<file path="src/rtl/cordic_pkg.sv">
`default_nettype none
// ============================================================================
//  Module   : cordic_pkg
//  Purpose  : Shared constants and helpers for the vectoring/rotation CORDIC.
//  Revision : 1.0  initial release
// ============================================================================
package cordic_pkg;

    localparam logic MODE_VEC = 1'b0;
    localparam logic MODE_ROT = 1'b1;

    // CORDIC gain compensation factor 0.60725 in Q1.14
    localparam logic signed [15:0] K_Q14 = 16'sh26DD;

    function automatic int nstg(input int iter, input int ips);
        return (iter + ips - 1) / ips;
    endfunction

    function automatic logic signed [31:0] sat(input logic signed [31:0] v, input int bw);
        logic signed [31:0] hi;
        logic signed [31:0] lo;
        hi = (32'sd1 <<< (bw - 1)) - 32'sd1;
        lo = -hi - 32'sd1;
        if (v > hi) return hi;
        if (v < lo) return lo;
        return v;
    endfunction

endpackage
`default_nettype wire

</file>
<file path="src/rtl/cordic_vr_stage.sv">
`default_nettype none
// ============================================================================
//  Module   : cordic_vr_stage
//  Purpose  : Up to IPS chained micro-rotations followed by an enabled register.
//  Revision : 1.0  initial release
// ============================================================================
module cordic_vr_stage
    import cordic_pkg::*;
#(
    parameter int W    = 20,
    parameter int ITER = 14,
    parameter int IPS  = 2,
    parameter int BASE = 0
) (
    input  logic                clk,
    input  logic                rst_n,
    input  logic                en,
    input  logic                src_valid,
    input  logic                src_mode,
    input  logic signed [W-1:0] src_x,
    input  logic signed [W-1:0] src_y,
    input  logic [ITER:0]       src_d,
    output logic                valid,
    output logic                mode,
    output logic signed [W-1:0] x,
    output logic signed [W-1:0] y,
    output logic [ITER:0]       d
);

    // The final stage may carry fewer iterations than IPS
    localparam int NI = ((ITER - BASE) < IPS) ? (ITER - BASE) : IPS;

    logic signed [W-1:0] w_x;
    logic signed [W-1:0] w_y;
    logic signed [W-1:0] w_xs;
    logic signed [W-1:0] w_ys;
    logic signed [W-1:0] w_xn;
    logic [ITER:0]       w_d;
    logic                w_dk;

    always_comb begin
        w_x  = src_x;
        w_y  = src_y;
        w_d  = src_d;
        w_xs = '0;
        w_ys = '0;
        w_xn = '0;
        w_dk = 1'b0;
        for (int i = 0; i < NI; i++) begin
            w_dk = (src_mode == MODE_VEC) ? (w_x[W-1] ^ w_y[W-1]) : src_d[BASE + i];
            w_xs = w_x >>> (BASE + i);
            w_ys = w_y >>> (BASE + i);
            w_xn = w_dk ? (w_x - w_ys) : (w_x + w_ys);
            w_y  = w_dk ? (w_y + w_xs) : (w_y - w_xs);
            w_x  = w_xn;
            w_d[BASE + i] = w_dk;
        end
    end

    always_ff @(posedge clk or negedge rst_n) begin
        if (!rst_n) begin
            valid <= 1'b0;
            mode  <= 1'b0;
            x     <= '0;
            y     <= '0;
            d     <= '0;
        end else if (en) begin
            valid <= src_valid;
            mode  <= src_mode;
            x     <= w_x;
            y     <= w_y;
            d     <= w_d;
        end
    end

endmodule
`default_nettype wire

</file>
<file path="src/rtl/cordic_vr_engine.sv">
`default_nettype none
// ============================================================================
//  Module   : cordic_vr_engine
//  Purpose  : Pipelined vectoring/rotation CORDIC with stall handshake and
//             quadrant pre-rotation. Define CORDIC_GAIN_COMP_EN to add a
//             gain-compensation multiply stage.
//  Revision : 1.0  initial release
// ============================================================================
module cordic_vr_engine
    import cordic_pkg::*;
#(
    parameter int BITWIDTH = 18,
    parameter int ITER     = 14,
    parameter int IPS      = 2,
    parameter int GUARD    = 2
) (
    input  logic                       clk,
    input  logic                       rst_n,
    input  logic                       valid_i,
    output logic                       ready_o,
    input  logic                       mode_i,
    input  logic signed [BITWIDTH-1:0] X_i,
    input  logic signed [BITWIDTH-1:0] Y_i,
    input  logic [ITER:0]              d_i,
    output logic                       valid_o,
    input  logic                       ready_i,
    output logic                       mode_o,
    output logic signed [BITWIDTH-1:0] X_o,
    output logic signed [BITWIDTH-1:0] Y_o,
    output logic [ITER:0]              d_o
);

    localparam int W    = BITWIDTH + GUARD;
    localparam int NSTG = nstg(ITER, IPS);

    logic                w_q;
    logic signed [W-1:0] w_xe;
    logic signed [W-1:0] w_ye;
    logic [ITER:0]       w_d0;

    logic                r_valid0;
    logic                r_mode0;
    logic signed [W-1:0] r_x0;
    logic signed [W-1:0] r_y0;
    logic [ITER:0]       r_d0;

    logic                stg_valid [NSTG+1];
    logic                stg_mode  [NSTG+1];
    logic signed [W-1:0] stg_x     [NSTG+1];
    logic signed [W-1:0] stg_y     [NSTG+1];
    logic [ITER:0]       stg_d     [NSTG+1];

    logic                f_valid;
    logic                f_mode;
    logic signed [W-1:0] f_x;
    logic signed [W-1:0] f_y;
    logic [ITER:0]       f_d;

    // Every register advances exactly when the downstream side accepts
    assign ready_o = ready_i;

    // Sign-extend first so that the most negative input negates without wrapping
    assign w_q  = (mode_i == MODE_VEC) ? X_i[BITWIDTH-1] : d_i[ITER];
    assign w_xe = {{GUARD{X_i[BITWIDTH-1]}}, X_i};
    assign w_ye = {{GUARD{Y_i[BITWIDTH-1]}}, Y_i};
    assign w_d0 = (mode_i == MODE_VEC) ? {w_q, {ITER{1'b0}}} : d_i;

    always_ff @(posedge clk or negedge rst_n) begin
        if (!rst_n) begin
            r_valid0 <= 1'b0;
            r_mode0  <= 1'b0;
            r_x0     <= '0;
            r_y0     <= '0;
            r_d0     <= '0;
        end else if (ready_i) begin
            r_valid0 <= valid_i;
            r_mode0  <= mode_i;
            r_x0     <= w_q ? -w_xe : w_xe;
            r_y0     <= w_q ? -w_ye : w_ye;
            r_d0     <= w_d0;
        end
    end

    assign stg_valid[0] = r_valid0;
    assign stg_mode[0]  = r_mode0;
    assign stg_x[0]     = r_x0;
    assign stg_y[0]     = r_y0;
    assign stg_d[0]     = r_d0;

    generate
        for (genvar j = 0; j < NSTG; j++) begin : g_stage
            cordic_vr_stage #(
                .W    (W),
                .ITER (ITER),
                .IPS  (IPS),
                .BASE (j * IPS)
            ) u_stage (
                .clk       (clk),
                .rst_n     (rst_n),
                .en        (ready_i),
                .src_valid (stg_valid[j]),
                .src_mode  (stg_mode[j]),
                .src_x     (stg_x[j]),
                .src_y     (stg_y[j]),
                .src_d     (stg_d[j]),
                .valid     (stg_valid[j+1]),
                .mode      (stg_mode[j+1]),
                .x         (stg_x[j+1]),
                .y         (stg_y[j+1]),
                .d         (stg_d[j+1])
            );
        end
    endgenerate

`ifdef CORDIC_GAIN_COMP_EN
    localparam int PW = W + 16;
    localparam logic signed [PW-1:0] RND = PW'(8192);

    logic signed [PW-1:0] w_px;
    logic signed [PW-1:0] w_py;
    logic                 r_gvalid;
    logic                 r_gmode;
    logic signed [W-1:0]  r_gx;
    logic signed [W-1:0]  r_gy;
    logic [ITER:0]        r_gd;

    // Round half-up at bit 14 of the Q1.14 product
    assign w_px = PW'(stg_x[NSTG]) * PW'(K_Q14) + RND;
    assign w_py = PW'(stg_y[NSTG]) * PW'(K_Q14) + RND;

    always_ff @(posedge clk or negedge rst_n) begin
        if (!rst_n) begin
            r_gvalid <= 1'b0;
            r_gmode  <= 1'b0;
            r_gx     <= '0;
            r_gy     <= '0;
            r_gd     <= '0;
        end else if (ready_i) begin
            r_gvalid <= stg_valid[NSTG];
            r_gmode  <= stg_mode[NSTG];
            r_gx     <= W'(w_px >>> 14);
            r_gy     <= W'(w_py >>> 14);
            r_gd     <= stg_d[NSTG];
        end
    end

    assign f_valid = r_gvalid;
    assign f_mode  = r_gmode;
    assign f_x     = r_gx;
    assign f_y     = r_gy;
    assign f_d     = r_gd;
`else
    assign f_valid = stg_valid[NSTG];
    assign f_mode  = stg_mode[NSTG];
    assign f_x     = stg_x[NSTG];
    assign f_y     = stg_y[NSTG];
    assign f_d     = stg_d[NSTG];
`endif

    assign valid_o = f_valid;
    assign mode_o  = f_mode;
    assign X_o     = BITWIDTH'(sat(32'(f_x), BITWIDTH));
    assign Y_o     = BITWIDTH'(sat(32'(f_y), BITWIDTH));
    assign d_o     = (f_mode == MODE_ROT) ? '0 : f_d;

endmodule
`default_nettype wire

</file>
<file path="config.mk">
export PLATFORM = ihp-sg13g2
export DESIGN_NAME = cordic_vr_engine
export DESIGN_NICKNAME = d
export VERILOG_FILES = /design/src/rtl/cordic_pkg.sv /design/src/rtl/cordic_vr_stage.sv /design/src/rtl/cordic_vr_engine.sv
export SDC_FILE = /design/constraint.sdc
export NUM_CORES = 2
export LEC_CHECK = 0
export BUFFER_PORTS_ARGS = -buffer_cell sg13g2_buf_2
export CAP_MARGIN = 20
export CORE_ASPECT_RATIO = 0.5
export CORE_MARGIN = 22
export CORE_UTILIZATION = 60
export DETAILED_ROUTE_END_ITERATION = 7
export PLACE_DENSITY = 0.78
export SYNTH_ARGS = -nofsm -noshare
export SYNTH_HDL_FRONTEND = slang
export SYNTH_SLANG_ARGS = --single-unit
</file>
<file path="constraint.sdc">
create_clock -name clk -period 5.85 [get_ports clk]
set_clock_uncertainty 0.05 [all_clocks]
set_input_delay 0.2925 -clock clk [delete_from_list [all_inputs] [get_ports clk]]
set_output_delay 0.2925 -clock clk [all_outputs]
set_load 0.05 [all_outputs]
</file>
<file path="ihp-sg13g2_excerpts/config.mk">
# From ihp-sg13g2/config.mk (excerpt)
# The design's config.mk overrides what is set with ?=.
export DONT_USE_CELLS += \
sg13g2_lgcp_1 \
sg13g2_sighold \
sg13g2_slgcp_1 \
sg13g2_dfrbp_2
export IO_PLACER_V ?= Metal2
export IO_PLACER_H ?= Metal3
export CORE_MARGIN ?= 17.5
export PLACE_DENSITY ?= 0.65
export MIN_ROUTING_LAYER    ?= Metal2
export MAX_ROUTING_LAYER    ?= Metal5
</file>
<file path="ihp-sg13g2_excerpts/tech.lef">
# From ihp-sg13g2/lef/sg13g2_tech.lef (excerpt)
LAYER Metal2
  TYPE ROUTING ;
  DIRECTION VERTICAL ;
  PITCH 0.48 ;
  WIDTH 0.20 ;
END Metal2
LAYER Metal3
  TYPE ROUTING ;
  DIRECTION HORIZONTAL ;
  PITCH 0.42 ;
  WIDTH 0.20 ;
END Metal3
LAYER Metal4
  TYPE ROUTING ;
  DIRECTION VERTICAL ;
  PITCH 0.48 ;
  WIDTH 0.20 ;
END Metal4
LAYER Metal5
  TYPE ROUTING ;
  DIRECTION HORIZONTAL ;
  PITCH 0.42 ;
  WIDTH 0.20 ;
END Metal5
# From ihp-sg13g2/lef/sg13g2_stdcell.lef (excerpt)
SITE CoreSite
  CLASS CORE ;
  SIZE 0.48 BY 3.78 ;
END CoreSite
</file>
<file path="ihp-sg13g2_excerpts/setRC.tcl">
# From ihp-sg13g2/setRC.tcl (excerpt)
# kohm/um and pF/um, for estimates until the routed wires are extracted.
set_layer_rc -layer Metal2 -resistance 2.53519E-03 -capacitance 1.69121E-04
set_layer_rc -layer Metal3 -resistance 1.54329E-03 -capacitance 1.82832E-04
set_layer_rc -layer Metal4 -resistance 6.31424E-04 -capacitance 1.66454E-04
set_layer_rc -layer Metal5 -resistance 6.84051E-04 -capacitance 8.57431E-05
set_wire_rc -signal -resistance 2.07259E-03 -capacitance 1.73072E-04
set_wire_rc -clock -resistance 2.48603E-03 -capacitance 1.44812E-04
</file>
<file path="ihp-sg13g2_excerpts/cells.lib">
/* An excerpt, not the whole library; the values are those that the flow read. Cells: for some kinds
   of gate, the type with the most total area after synthesis. Some cells of the worst setup path
   after layout are included. Delay tables are given for some arcs of that path. Of an arc's
   conditions, only those that set its delay on the path are kept. Everything else is left out. */
/* ihp-sg13g2/lib/sg13g2_stdcell_typ_1p20V_25C.lib */
library (sg13g2_stdcell_typ_1p20V_25C) {
  delay_model : table_lookup;
  capacitive_load_unit (1,pf);
  leakage_power_unit : "1pW";
  time_unit : "1ns";
  voltage_unit : "1V";
  nom_temperature : 25;
  nom_voltage : 1.2;
  operating_conditions (sg13g2_stdcell_typ_1p20V_25C) {
    process : 1;
    temperature : 25;
    voltage : 1.2;
  }
  lu_table_template (TIMING_DELAY_7x7ds1) {
    variable_1 : input_net_transition;
    variable_2 : total_output_net_capacitance;
  }
  cell (sg13g2_dfrbpq_1) {
    area : 48.9888;
    cell_leakage_power : 510.516;
    pin (Q) {
      direction : "output";
      function : "IQ";
    }
    pin (CLK) {
      direction : "input";
      capacitance : 0.00276968;
    }
    pin (D) {
      direction : "input";
      capacitance : 0.00141962;
    }
    pin (RESET_B) {
      direction : "input";
      capacitance : 0.00508666;
    }
    ff (IQ,IQN) {
      clear : "RESET_B'";
      clocked_on : "CLK";
      next_state : "D";
    }
  }
  cell (sg13g2_mux2_1) {
    area : 18.144;
    cell_leakage_power : 246.339;
    pin (X) {
      direction : "output";
      function : "(!S*A0)+(S*A1)";
    }
    pin (A0) {
      direction : "input";
      capacitance : 0.00278055;
    }
    pin (A1) {
      direction : "input";
      capacitance : 0.00288461;
    }
    pin (S) {
      direction : "input";
      capacitance : 0.00505031;
    }
  }
  cell (sg13g2_nor3_2) {
    area : 16.3296;
    pin (Y) {
      direction : "output";
      function : "!(A+B+C)";
      timing () {
        related_pin : "A";
        timing_sense : negative_unate;
        timing_type : combinational;
        cell_rise (TIMING_DELAY_7x7ds1) {
          index_1 ("0.0186, 0.0966, 0.174, 0.3294, 0.6408, 1.263, 2.5074");
          index_2 ("0.001, 0.0468, 0.078, 0.1296, 0.216, 0.36, 0.6");
          values ( \
            "0.0698204, 0.274513, 0.411829, 0.638429, 1.01783, 1.65016, 2.70379", \
            "0.0948904, 0.301871, 0.439684, 0.66699, 1.04692, 1.67923, 2.73304", \
            "0.109775, 0.323608, 0.461461, 0.688967, 1.06903, 1.70201, 2.75691", \
            "0.128533, 0.362803, 0.502901, 0.731004, 1.11134, 1.74478, 2.79978", \
            "0.149125, 0.428172, 0.57874, 0.814054, 1.19694, 1.83053, 2.88534", \
            "0.168562, 0.527175, 0.698296, 0.957682, 1.35908, 2.00138, 3.05584", \
            "0.199321, 0.666973, 0.881741, 1.18385, 1.63132, 2.31513, 3.39595" \
          );
        }
      }
    }
    pin (A) {
      direction : "input";
      capacitance : 0.00575969;
    }
    pin (B) {
      direction : "input";
      capacitance : 0.0057518;
    }
    pin (C) {
      direction : "input";
      capacitance : 0.00557185;
    }
  }
  cell (sg13g2_o21ai_1) {
    area : 9.072;
    cell_leakage_power : 126.64;
    pin (Y) {
      direction : "output";
      function : "!((A1+A2)*B1)";
      timing () {
        related_pin : "B1";
        timing_sense : negative_unate;
        timing_type : combinational;
        when : "(!A1 * A2)";
        cell_fall (TIMING_DELAY_7x7ds1) {
          index_1 ("0.0186, 0.0966, 0.174, 0.3294, 0.6408, 1.263, 2.5074");
          index_2 ("0.001, 0.0234, 0.039, 0.0648, 0.108, 0.18, 0.3");
          values ( \
            "0.0305325, 0.125421, 0.189685, 0.295857, 0.473533, 0.769475, 1.2627", \
            "0.0513187, 0.164905, 0.230136, 0.336448, 0.514298, 0.81075, 1.30396", \
            "0.0623565, 0.198658, 0.268314, 0.376429, 0.554242, 0.850408, 1.34397", \
            "0.0764785, 0.250706, 0.332275, 0.450627, 0.633447, 0.929889, 1.42266", \
            "0.0946925, 0.325776, 0.429484, 0.57201, 0.778373, 1.08925, 1.58432", \
            "0.116567, 0.429012, 0.565673, 0.750947, 1.00547, 1.36629, 1.89842", \
            "0.139551, 0.558188, 0.747135, 0.995308, 1.33004, 1.78661, 2.42144" \
          );
        }
      }
    }
    pin (A1) {
      direction : "input";
      capacitance : 0.00337155;
    }
    pin (A2) {
      direction : "input";
      capacitance : 0.0033406;
    }
    pin (B1) {
      direction : "input";
      capacitance : 0.00320963;
    }
  }
  cell (sg13g2_or3_1) {
    area : 12.7008;
    pin (X) {
      direction : "output";
      function : "(A+B+C)";
      timing () {
        related_pin : "B";
        timing_sense : positive_unate;
        timing_type : combinational;
        cell_rise (TIMING_DELAY_7x7ds1) {
          index_1 ("0.0186, 0.0966, 0.174, 0.3294, 0.6408, 1.263, 2.5074");
          index_2 ("0.001, 0.0234, 0.039, 0.0648, 0.108, 0.18, 0.3");
          values ( \
            "0.0619402, 0.128653, 0.172164, 0.243598, 0.363272, 0.562185, 0.893444", \
            "0.100845, 0.168181, 0.211721, 0.283231, 0.402853, 0.602032, 0.933461", \
            "0.126526, 0.195142, 0.23864, 0.310164, 0.429851, 0.628781, 0.960133", \
            "0.163857, 0.234807, 0.278529, 0.349822, 0.469597, 0.668609, 0.99984", \
            "0.215214, 0.293916, 0.336869, 0.407926, 0.527219, 0.72569, 1.05838", \
            "0.282335, 0.375686, 0.420568, 0.491051, 0.610327, 0.807465, 1.13818", \
            "0.368748, 0.485311, 0.533065, 0.603755, 0.722969, 0.921257, 1.25198" \
          );
        }
      }
    }
    pin (A) {
      direction : "input";
      capacitance : 0.00259423;
    }
    pin (B) {
      direction : "input";
      capacitance : 0.00252763;
    }
    pin (C) {
      direction : "input";
      capacitance : 0.00240308;
    }
  }
  cell (sg13g2_xnor2_1) {
    area : 14.5152;
    cell_leakage_power : 194.767;
    pin (Y) {
      direction : "output";
      function : "!(A^B)";
    }
    pin (A) {
      direction : "input";
      capacitance : 0.00562179;
    }
    pin (B) {
      direction : "input";
      capacitance : 0.00508831;
    }
  }
}
</file>
* Cells and area after synthesis, for the excerpt's cell types
** Instances and area
- dfrbpq_1 :: count 454, area of all instances 22240.9 µm²
- xnor2_1 :: count 878, area of all instances 12744.3 µm²
- o21ai_1 :: count 679, area of all instances 6159.9 µm²
- mux2_1 :: count 323, area of all instances 5860.5 µm²
- or3_1 :: count 58, area of all instances 736.6 µm²
- nor3_2 :: count 19, area of all instances 310.3 µm²
- other types (32) :: count 5805, area of all instances 53168.0 µm²
- all cells :: count 8216, area of all instances 101220.6 µm²

* Slew, load and delay along the final worst setup path
Loads are pin plus wire capacitance. Wire resistance can move a delay away from a plain table lookup.
** Start of the path
- Kind :: register to register
- Launch clock arrival :: 0.3453 ns
** Arc by arc
- dfrbpq_1 :: timing arc CLK to Q, edge in and out rise to rise, wire delay to the input 0.0000 ns, slew at the input 0.0252 ns, load capacitance 0.0342 pF, cell delay 0.2546 ns, arrival at the output 0.5999 ns
- xnor2_1 :: timing arc A to Y, edge in and out rise to fall, wire delay to the input 0.0003 ns, slew at the input 0.1439 ns, load capacitance 0.0304 pF, cell delay 0.2296 ns, arrival at the output 0.8298 ns
- a21oi_1 :: timing arc A2 to Y, edge in and out fall to rise, wire delay to the input 0.0010 ns, slew at the input 0.1953 ns, load capacitance 0.0156 pF, cell delay 0.2011 ns, arrival at the output 1.0320 ns
- buf_2 :: timing arc A to X, edge in and out rise to rise, wire delay to the input 0.0002 ns, slew at the input 0.1631 ns, load capacitance 0.0385 pF, cell delay 0.1734 ns, arrival at the output 1.2056 ns
- buf_1 :: timing arc A to X, edge in and out rise to rise, wire delay to the input 0.0004 ns, slew at the input 0.0896 ns, load capacitance 0.0382 pF, cell delay 0.1870 ns, arrival at the output 1.3930 ns
- buf_1 :: timing arc A to X, edge in and out rise to rise, wire delay to the input 0.0002 ns, slew at the input 0.1612 ns, load capacitance 0.0312 pF, cell delay 0.1887 ns, arrival at the output 1.5820 ns
- buf_1 :: timing arc A to X, edge in and out rise to rise, wire delay to the input 0.0005 ns, slew at the input 0.1336 ns, load capacitance 0.0307 pF, cell delay 0.1795 ns, arrival at the output 1.7620 ns
- or3_1 :: timing arc B to X, edge in and out rise to rise, wire delay to the input 0.0001 ns, slew at the input 0.1311 ns, load capacitance 0.0080 pF, cell delay 0.1335 ns, arrival at the output 1.8955 ns
- a21oi_1 :: timing arc A2 to Y, edge in and out rise to fall, wire delay to the input 0.0001 ns, slew at the input 0.0488 ns, load capacitance 0.0154 pF, cell delay 0.1178 ns, arrival at the output 2.0133 ns
- nor3_2 :: timing arc B to Y, edge in and out fall to rise, wire delay to the input 0.0002 ns, slew at the input 0.1160 ns, load capacitance 0.0171 pF, cell delay 0.1672 ns, arrival at the output 2.1807 ns
- nand2_1 :: timing arc B to Y, edge in and out rise to fall, wire delay to the input 0.0002 ns, slew at the input 0.1431 ns, load capacitance 0.0040 pF, cell delay 0.0835 ns, arrival at the output 2.2644 ns
- o21ai_1 :: timing arc A2 to Y, edge in and out fall to rise, wire delay to the input 0.0000 ns, slew at the input 0.0657 ns, load capacitance 0.0056 pF, cell delay 0.1092 ns, arrival at the output 2.3736 ns
- (+10 left out)
- o21ai_1 :: timing arc B1 to Y, edge in and out rise to fall, wire delay to the input 0.0002 ns, slew at the input 0.1496 ns, load capacitance 0.0045 pF, cell delay 0.0791 ns, arrival at the output 4.3063 ns
- nand4_1 :: timing arc B to Y, edge in and out fall to rise, wire delay to the input 0.0001 ns, slew at the input 0.0592 ns, load capacitance 0.0077 pF, cell delay 0.0675 ns, arrival at the output 4.3738 ns
- buf_4 :: timing arc A to X, edge in and out rise to rise, wire delay to the input 0.0001 ns, slew at the input 0.0704 ns, load capacitance 0.0162 pF, cell delay 0.1110 ns, arrival at the output 4.4849 ns
- a22oi_1 :: timing arc A1 to Y, edge in and out rise to fall, wire delay to the input 0.0002 ns, slew at the input 0.0347 ns, load capacitance 0.0067 pF, cell delay 0.0759 ns, arrival at the output 4.5611 ns
- nor4_2 :: timing arc A to Y, edge in and out fall to rise, wire delay to the input 0.0000 ns, slew at the input 0.0697 ns, load capacitance 0.0187 pF, cell delay 0.2340 ns, arrival at the output 4.7952 ns
- a221oi_1 :: timing arc C1 to Y, edge in and out rise to fall, wire delay to the input 0.0003 ns, slew at the input 0.2102 ns, load capacitance 0.0066 pF, cell delay 0.0938 ns, arrival at the output 4.8892 ns
- nor3_2 :: timing arc A to Y, edge in and out fall to rise, wire delay to the input 0.0000 ns, slew at the input 0.1529 ns, load capacitance 0.0170 pF, cell delay 0.1797 ns, arrival at the output 5.0690 ns
- nor2_1 :: timing arc A to Y, edge in and out rise to fall, wire delay to the input 0.0001 ns, slew at the input 0.1441 ns, load capacitance 0.0105 pF, cell delay 0.0963 ns, arrival at the output 5.1654 ns
- or2_1 :: timing arc A to X, edge in and out fall to fall, wire delay to the input 0.0000 ns, slew at the input 0.0690 ns, load capacitance 0.0127 pF, cell delay 0.1456 ns, arrival at the output 5.3110 ns
- mux2_1 :: timing arc S to X, edge in and out fall to fall, wire delay to the input 0.0001 ns, slew at the input 0.0558 ns, load capacitance 0.0058 pF, cell delay 0.1369 ns, arrival at the output 5.4480 ns
- xnor2_1 :: timing arc B to Y, edge in and out fall to fall, wire delay to the input 0.0000 ns, slew at the input 0.0437 ns, load capacitance 0.0043 pF, cell delay 0.0957 ns, arrival at the output 5.5437 ns
- mux2_1 :: timing arc A1 to X, edge in and out fall to fall, wire delay to the input 0.0000 ns, slew at the input 0.0754 ns, load capacitance 0.0017 pF, cell delay 0.1224 ns, arrival at the output 5.6662 ns
** At the end point
- Arrival time :: 5.6662 ns
- Required time :: 6.0290 ns
- Slack :: 0.3628 ns

==> run metrics <==
outcome complete, but fails checks; violated checks max-fanout violations; DR iter-0 viols 3477; sequential area share after synthesis 0.220; commonest non-fill, non-tap cell in the layout xnor2_1; Via density 6.67; WP data arrival 5.67 ns; max-cap violations 0; post-synth cell types 38; max-slew violations 0; gr ovfl total 0; Filler Cells Inserted 9222; Max stage delay on crit path 0.30 ns; Reg2Reg Setup Slack 0.36 ns; antenna violations before repair 0; RSZ-0062 raised after global routing true; cell depth of the worst setup path 33; Tapcell Cnt 0; Initial Util 0.607; Reg clk slew, reported paths 0.03 ns; commonest cells after routing, fill and taps aside xnor2_1, nor2_1, o21ai_1, nand2_1, a21oi_1; HP Class primary input to register; syn_area_per_cell 12.3 µm²; WHS 0.0877 ns; CTS tree done; CP Max Fanout 8; Core ar. 167000 µm²; fin crit share 0.938; clock root buffer buf_16; crit path capture type register; I/O Pins 110; yosys synthesis warning count 1; slew margin rel. 0.803; Final min period 5.49 ns; Slew @ Worst Pin 0.493 ns; first-pass GRT wire length 311000 µm; startpoint types register; total wire length 198000 µm; most used cell, CP o21ai_1; Net Count, Synth 8272; Die X 625 µm; count of buffers from port buffering 109; via count 52000; vias in the first global route 49200; overall global routing resource usage 0.118; die area 209000 µm²; htree depth 4; Num CTS Buffers 74; final instance area 99600 µm²; Post-layout nets 7850; latest clock arrival within the worst-skew pair 0.35 ns; max-fanout violation count 1; CP max stage cell a221oi_1; largest net degree at the start of global routing 17; GP Congestion 0.520; DP Worst Slack 0.105 ns; max frequency 0.182 GHz; CP top delay family compound AO/OA/AOI/OAI gates; Worst Slack Setup Final 0.363 ns; CP required 6.03 ns; HPWL Detailed 160000 µm; reg-to-reg startpoint g_stage[0].u_stage.x[19]; wire length per cell 25.4 µm; Pre-Repair DR Iteration Count 7; Setup TNS Final 0 ns; R2R cell count 33; hold path startpoint d_i[11]; Worst Path Buf+Inv 5; Final Hold Vio Count 0; DP Area 95500 µm²; Mapped Area 101000 µm²; std cell rows 76; diode count 0; Top FF cell, synth dfrbpq_1; Mapped Cells 8216; ANT nets after route 0; Final setup viols 0; die extent in y 334 µm; Endpoint, Worst Hold r_d0[11]; WHS Path Cells 3; # clock sinks 454; area grow syn2layout -1.56%; DRC 0; kind of critical path register to register; number of synthesized register bits 454; fraction of layout cells with a size suffix above 1 0.0364; reg2reg end g_stage[1].u_stage.x[18]; Max Root-Sink Buffers 3
-- flip-flops by register name, summed over array words and instances (netlist names) --
register / flops
g_stage.u_stage.x: 140
g_stage.u_stage.y: 140
g_stage.u_stage.d: 105
r_x0: 19
r_y0: 19
r_d0: 15
g_stage.u_stage.mode: 7
g_stage.u_stage.valid: 7
r_mode0: 1
r_valid0: 1
-- per-stage QoR --
stage	instances	utilization
after floorplan	8216	-
after global routing	7800	0.598
final	7800	0.598
after global placement	7678	0.573
after CTS	7767	0.596
after detailed placement	7678	0.573
-- synth_stat cells (all sizes together), types with 38 or more instances --
| master | count | area (µm²) |
|---|---|---|
| nand4 | 88 | 958 |
| xnor2 | 878 | 12700 |
| xor2 | 272 | 3950 |
| and3 | 62 | 787 |
| dfrbpq | 454 | 22200 |
| buf | 1174 | 10500 |
| nor4 | 88 | 1210 |
| nand3 | 242 | 2200 |
| nand2b | 179 | 1620 |
| or3 | 58 | 737 |
| inv | 338 | 1850 |
| and2 | 225 | 2040 |
| nor2b | 162 | 1470 |
| mux2 | 323 | 5860 |
| or2 | 151 | 1370 |
| nor2 | 788 | 5730 |
| nor3 | 259 | 2490 |
| nand2 | 663 | 4830 |
| o21ai | 679 | 6160 |
| a22oi | 127 | 1380 |
| a21o | 148 | 1880 |
| a221oi | 165 | 2400 |
| a21oi | 599 | 5500 |
| nand3b | 38 | 483 |
-- worst max path at each step --
stage / start / end / slack, ns
final: g_stage[0].u_stage.x[19] / g_stage[1].u_stage.x[18] / 0.36
after floorplan: g_stage[2].u_stage.x[19] / g_stage[3].u_stage.y[18] / 1.11
after global placement: g_stage[0].u_stage.x[19] / g_stage[1].u_stage.x[18] / 0.36
after detailed placement: g_stage[4].u_stage.x[19] / g_stage[5].u_stage.x[19] / 0.11
after CTS: g_stage[4].u_stage.x[19] / g_stage[5].u_stage.x[19] / 0.06
after global routing: g_stage[0].u_stage.x[19] / g_stage[1].u_stage.y[19] / -0.02
-- tightest hold or removal path, stage by stage --
cell	delay [ns]
buf_2	0.06
nand3_1	0.05
o21ai_1	0.04
-- cell families after synthesis --
family / after synthesis / synth area share
xor gates and xnor gates: 1150 / 0.165
DFF: 454 / 0.220
buffers and inverters: 1512 / 0.122
AOI/OAI and AO/OA: 1718 / 0.171
and+or+nand+nor: 3059 / 0.264
muxes: 323 / 0.0579
-- routing by layer --
metal	vias up	global-route usage	share of wire	routed length [µm]
Metal4	26	0.00225	0.050	9840
Metal2	23700	0.283	0.50	99000
Metal3	1670	0.194	0.45	89100
Metal5	-	0	0.00081	160
Metal1	26600	-	-	-
-- layout make-up --
| class | count | area (µm²) | area share |
|---|---|---|---|
| clock inverters | 1 | 7.26 | 0.0000728 |
| inverters | 338 | 1850 | 0.0186 |
| multi-input cells | 6250 | 66600 | 0.669 |
| repair buffers | 676 | 5250 | 0.0527 |
| clock buffers | 81 | 3670 | 0.0369 |
| flip-flops and latches | 454 | 22200 | 0.223 |
-- what timing repair did --
action / CTS / global route
gates resized for setup: 0 / 4
setup endpoints to repair: 0 / 44
hold buffers: 7 / 4
setup buffers: 0 / 29
hold endpoints to repair: 7 / 4
Power is left out: the tool's default activity adds up to more than one toggle a clock period on the data nets, which glitch-free logic cannot reach.
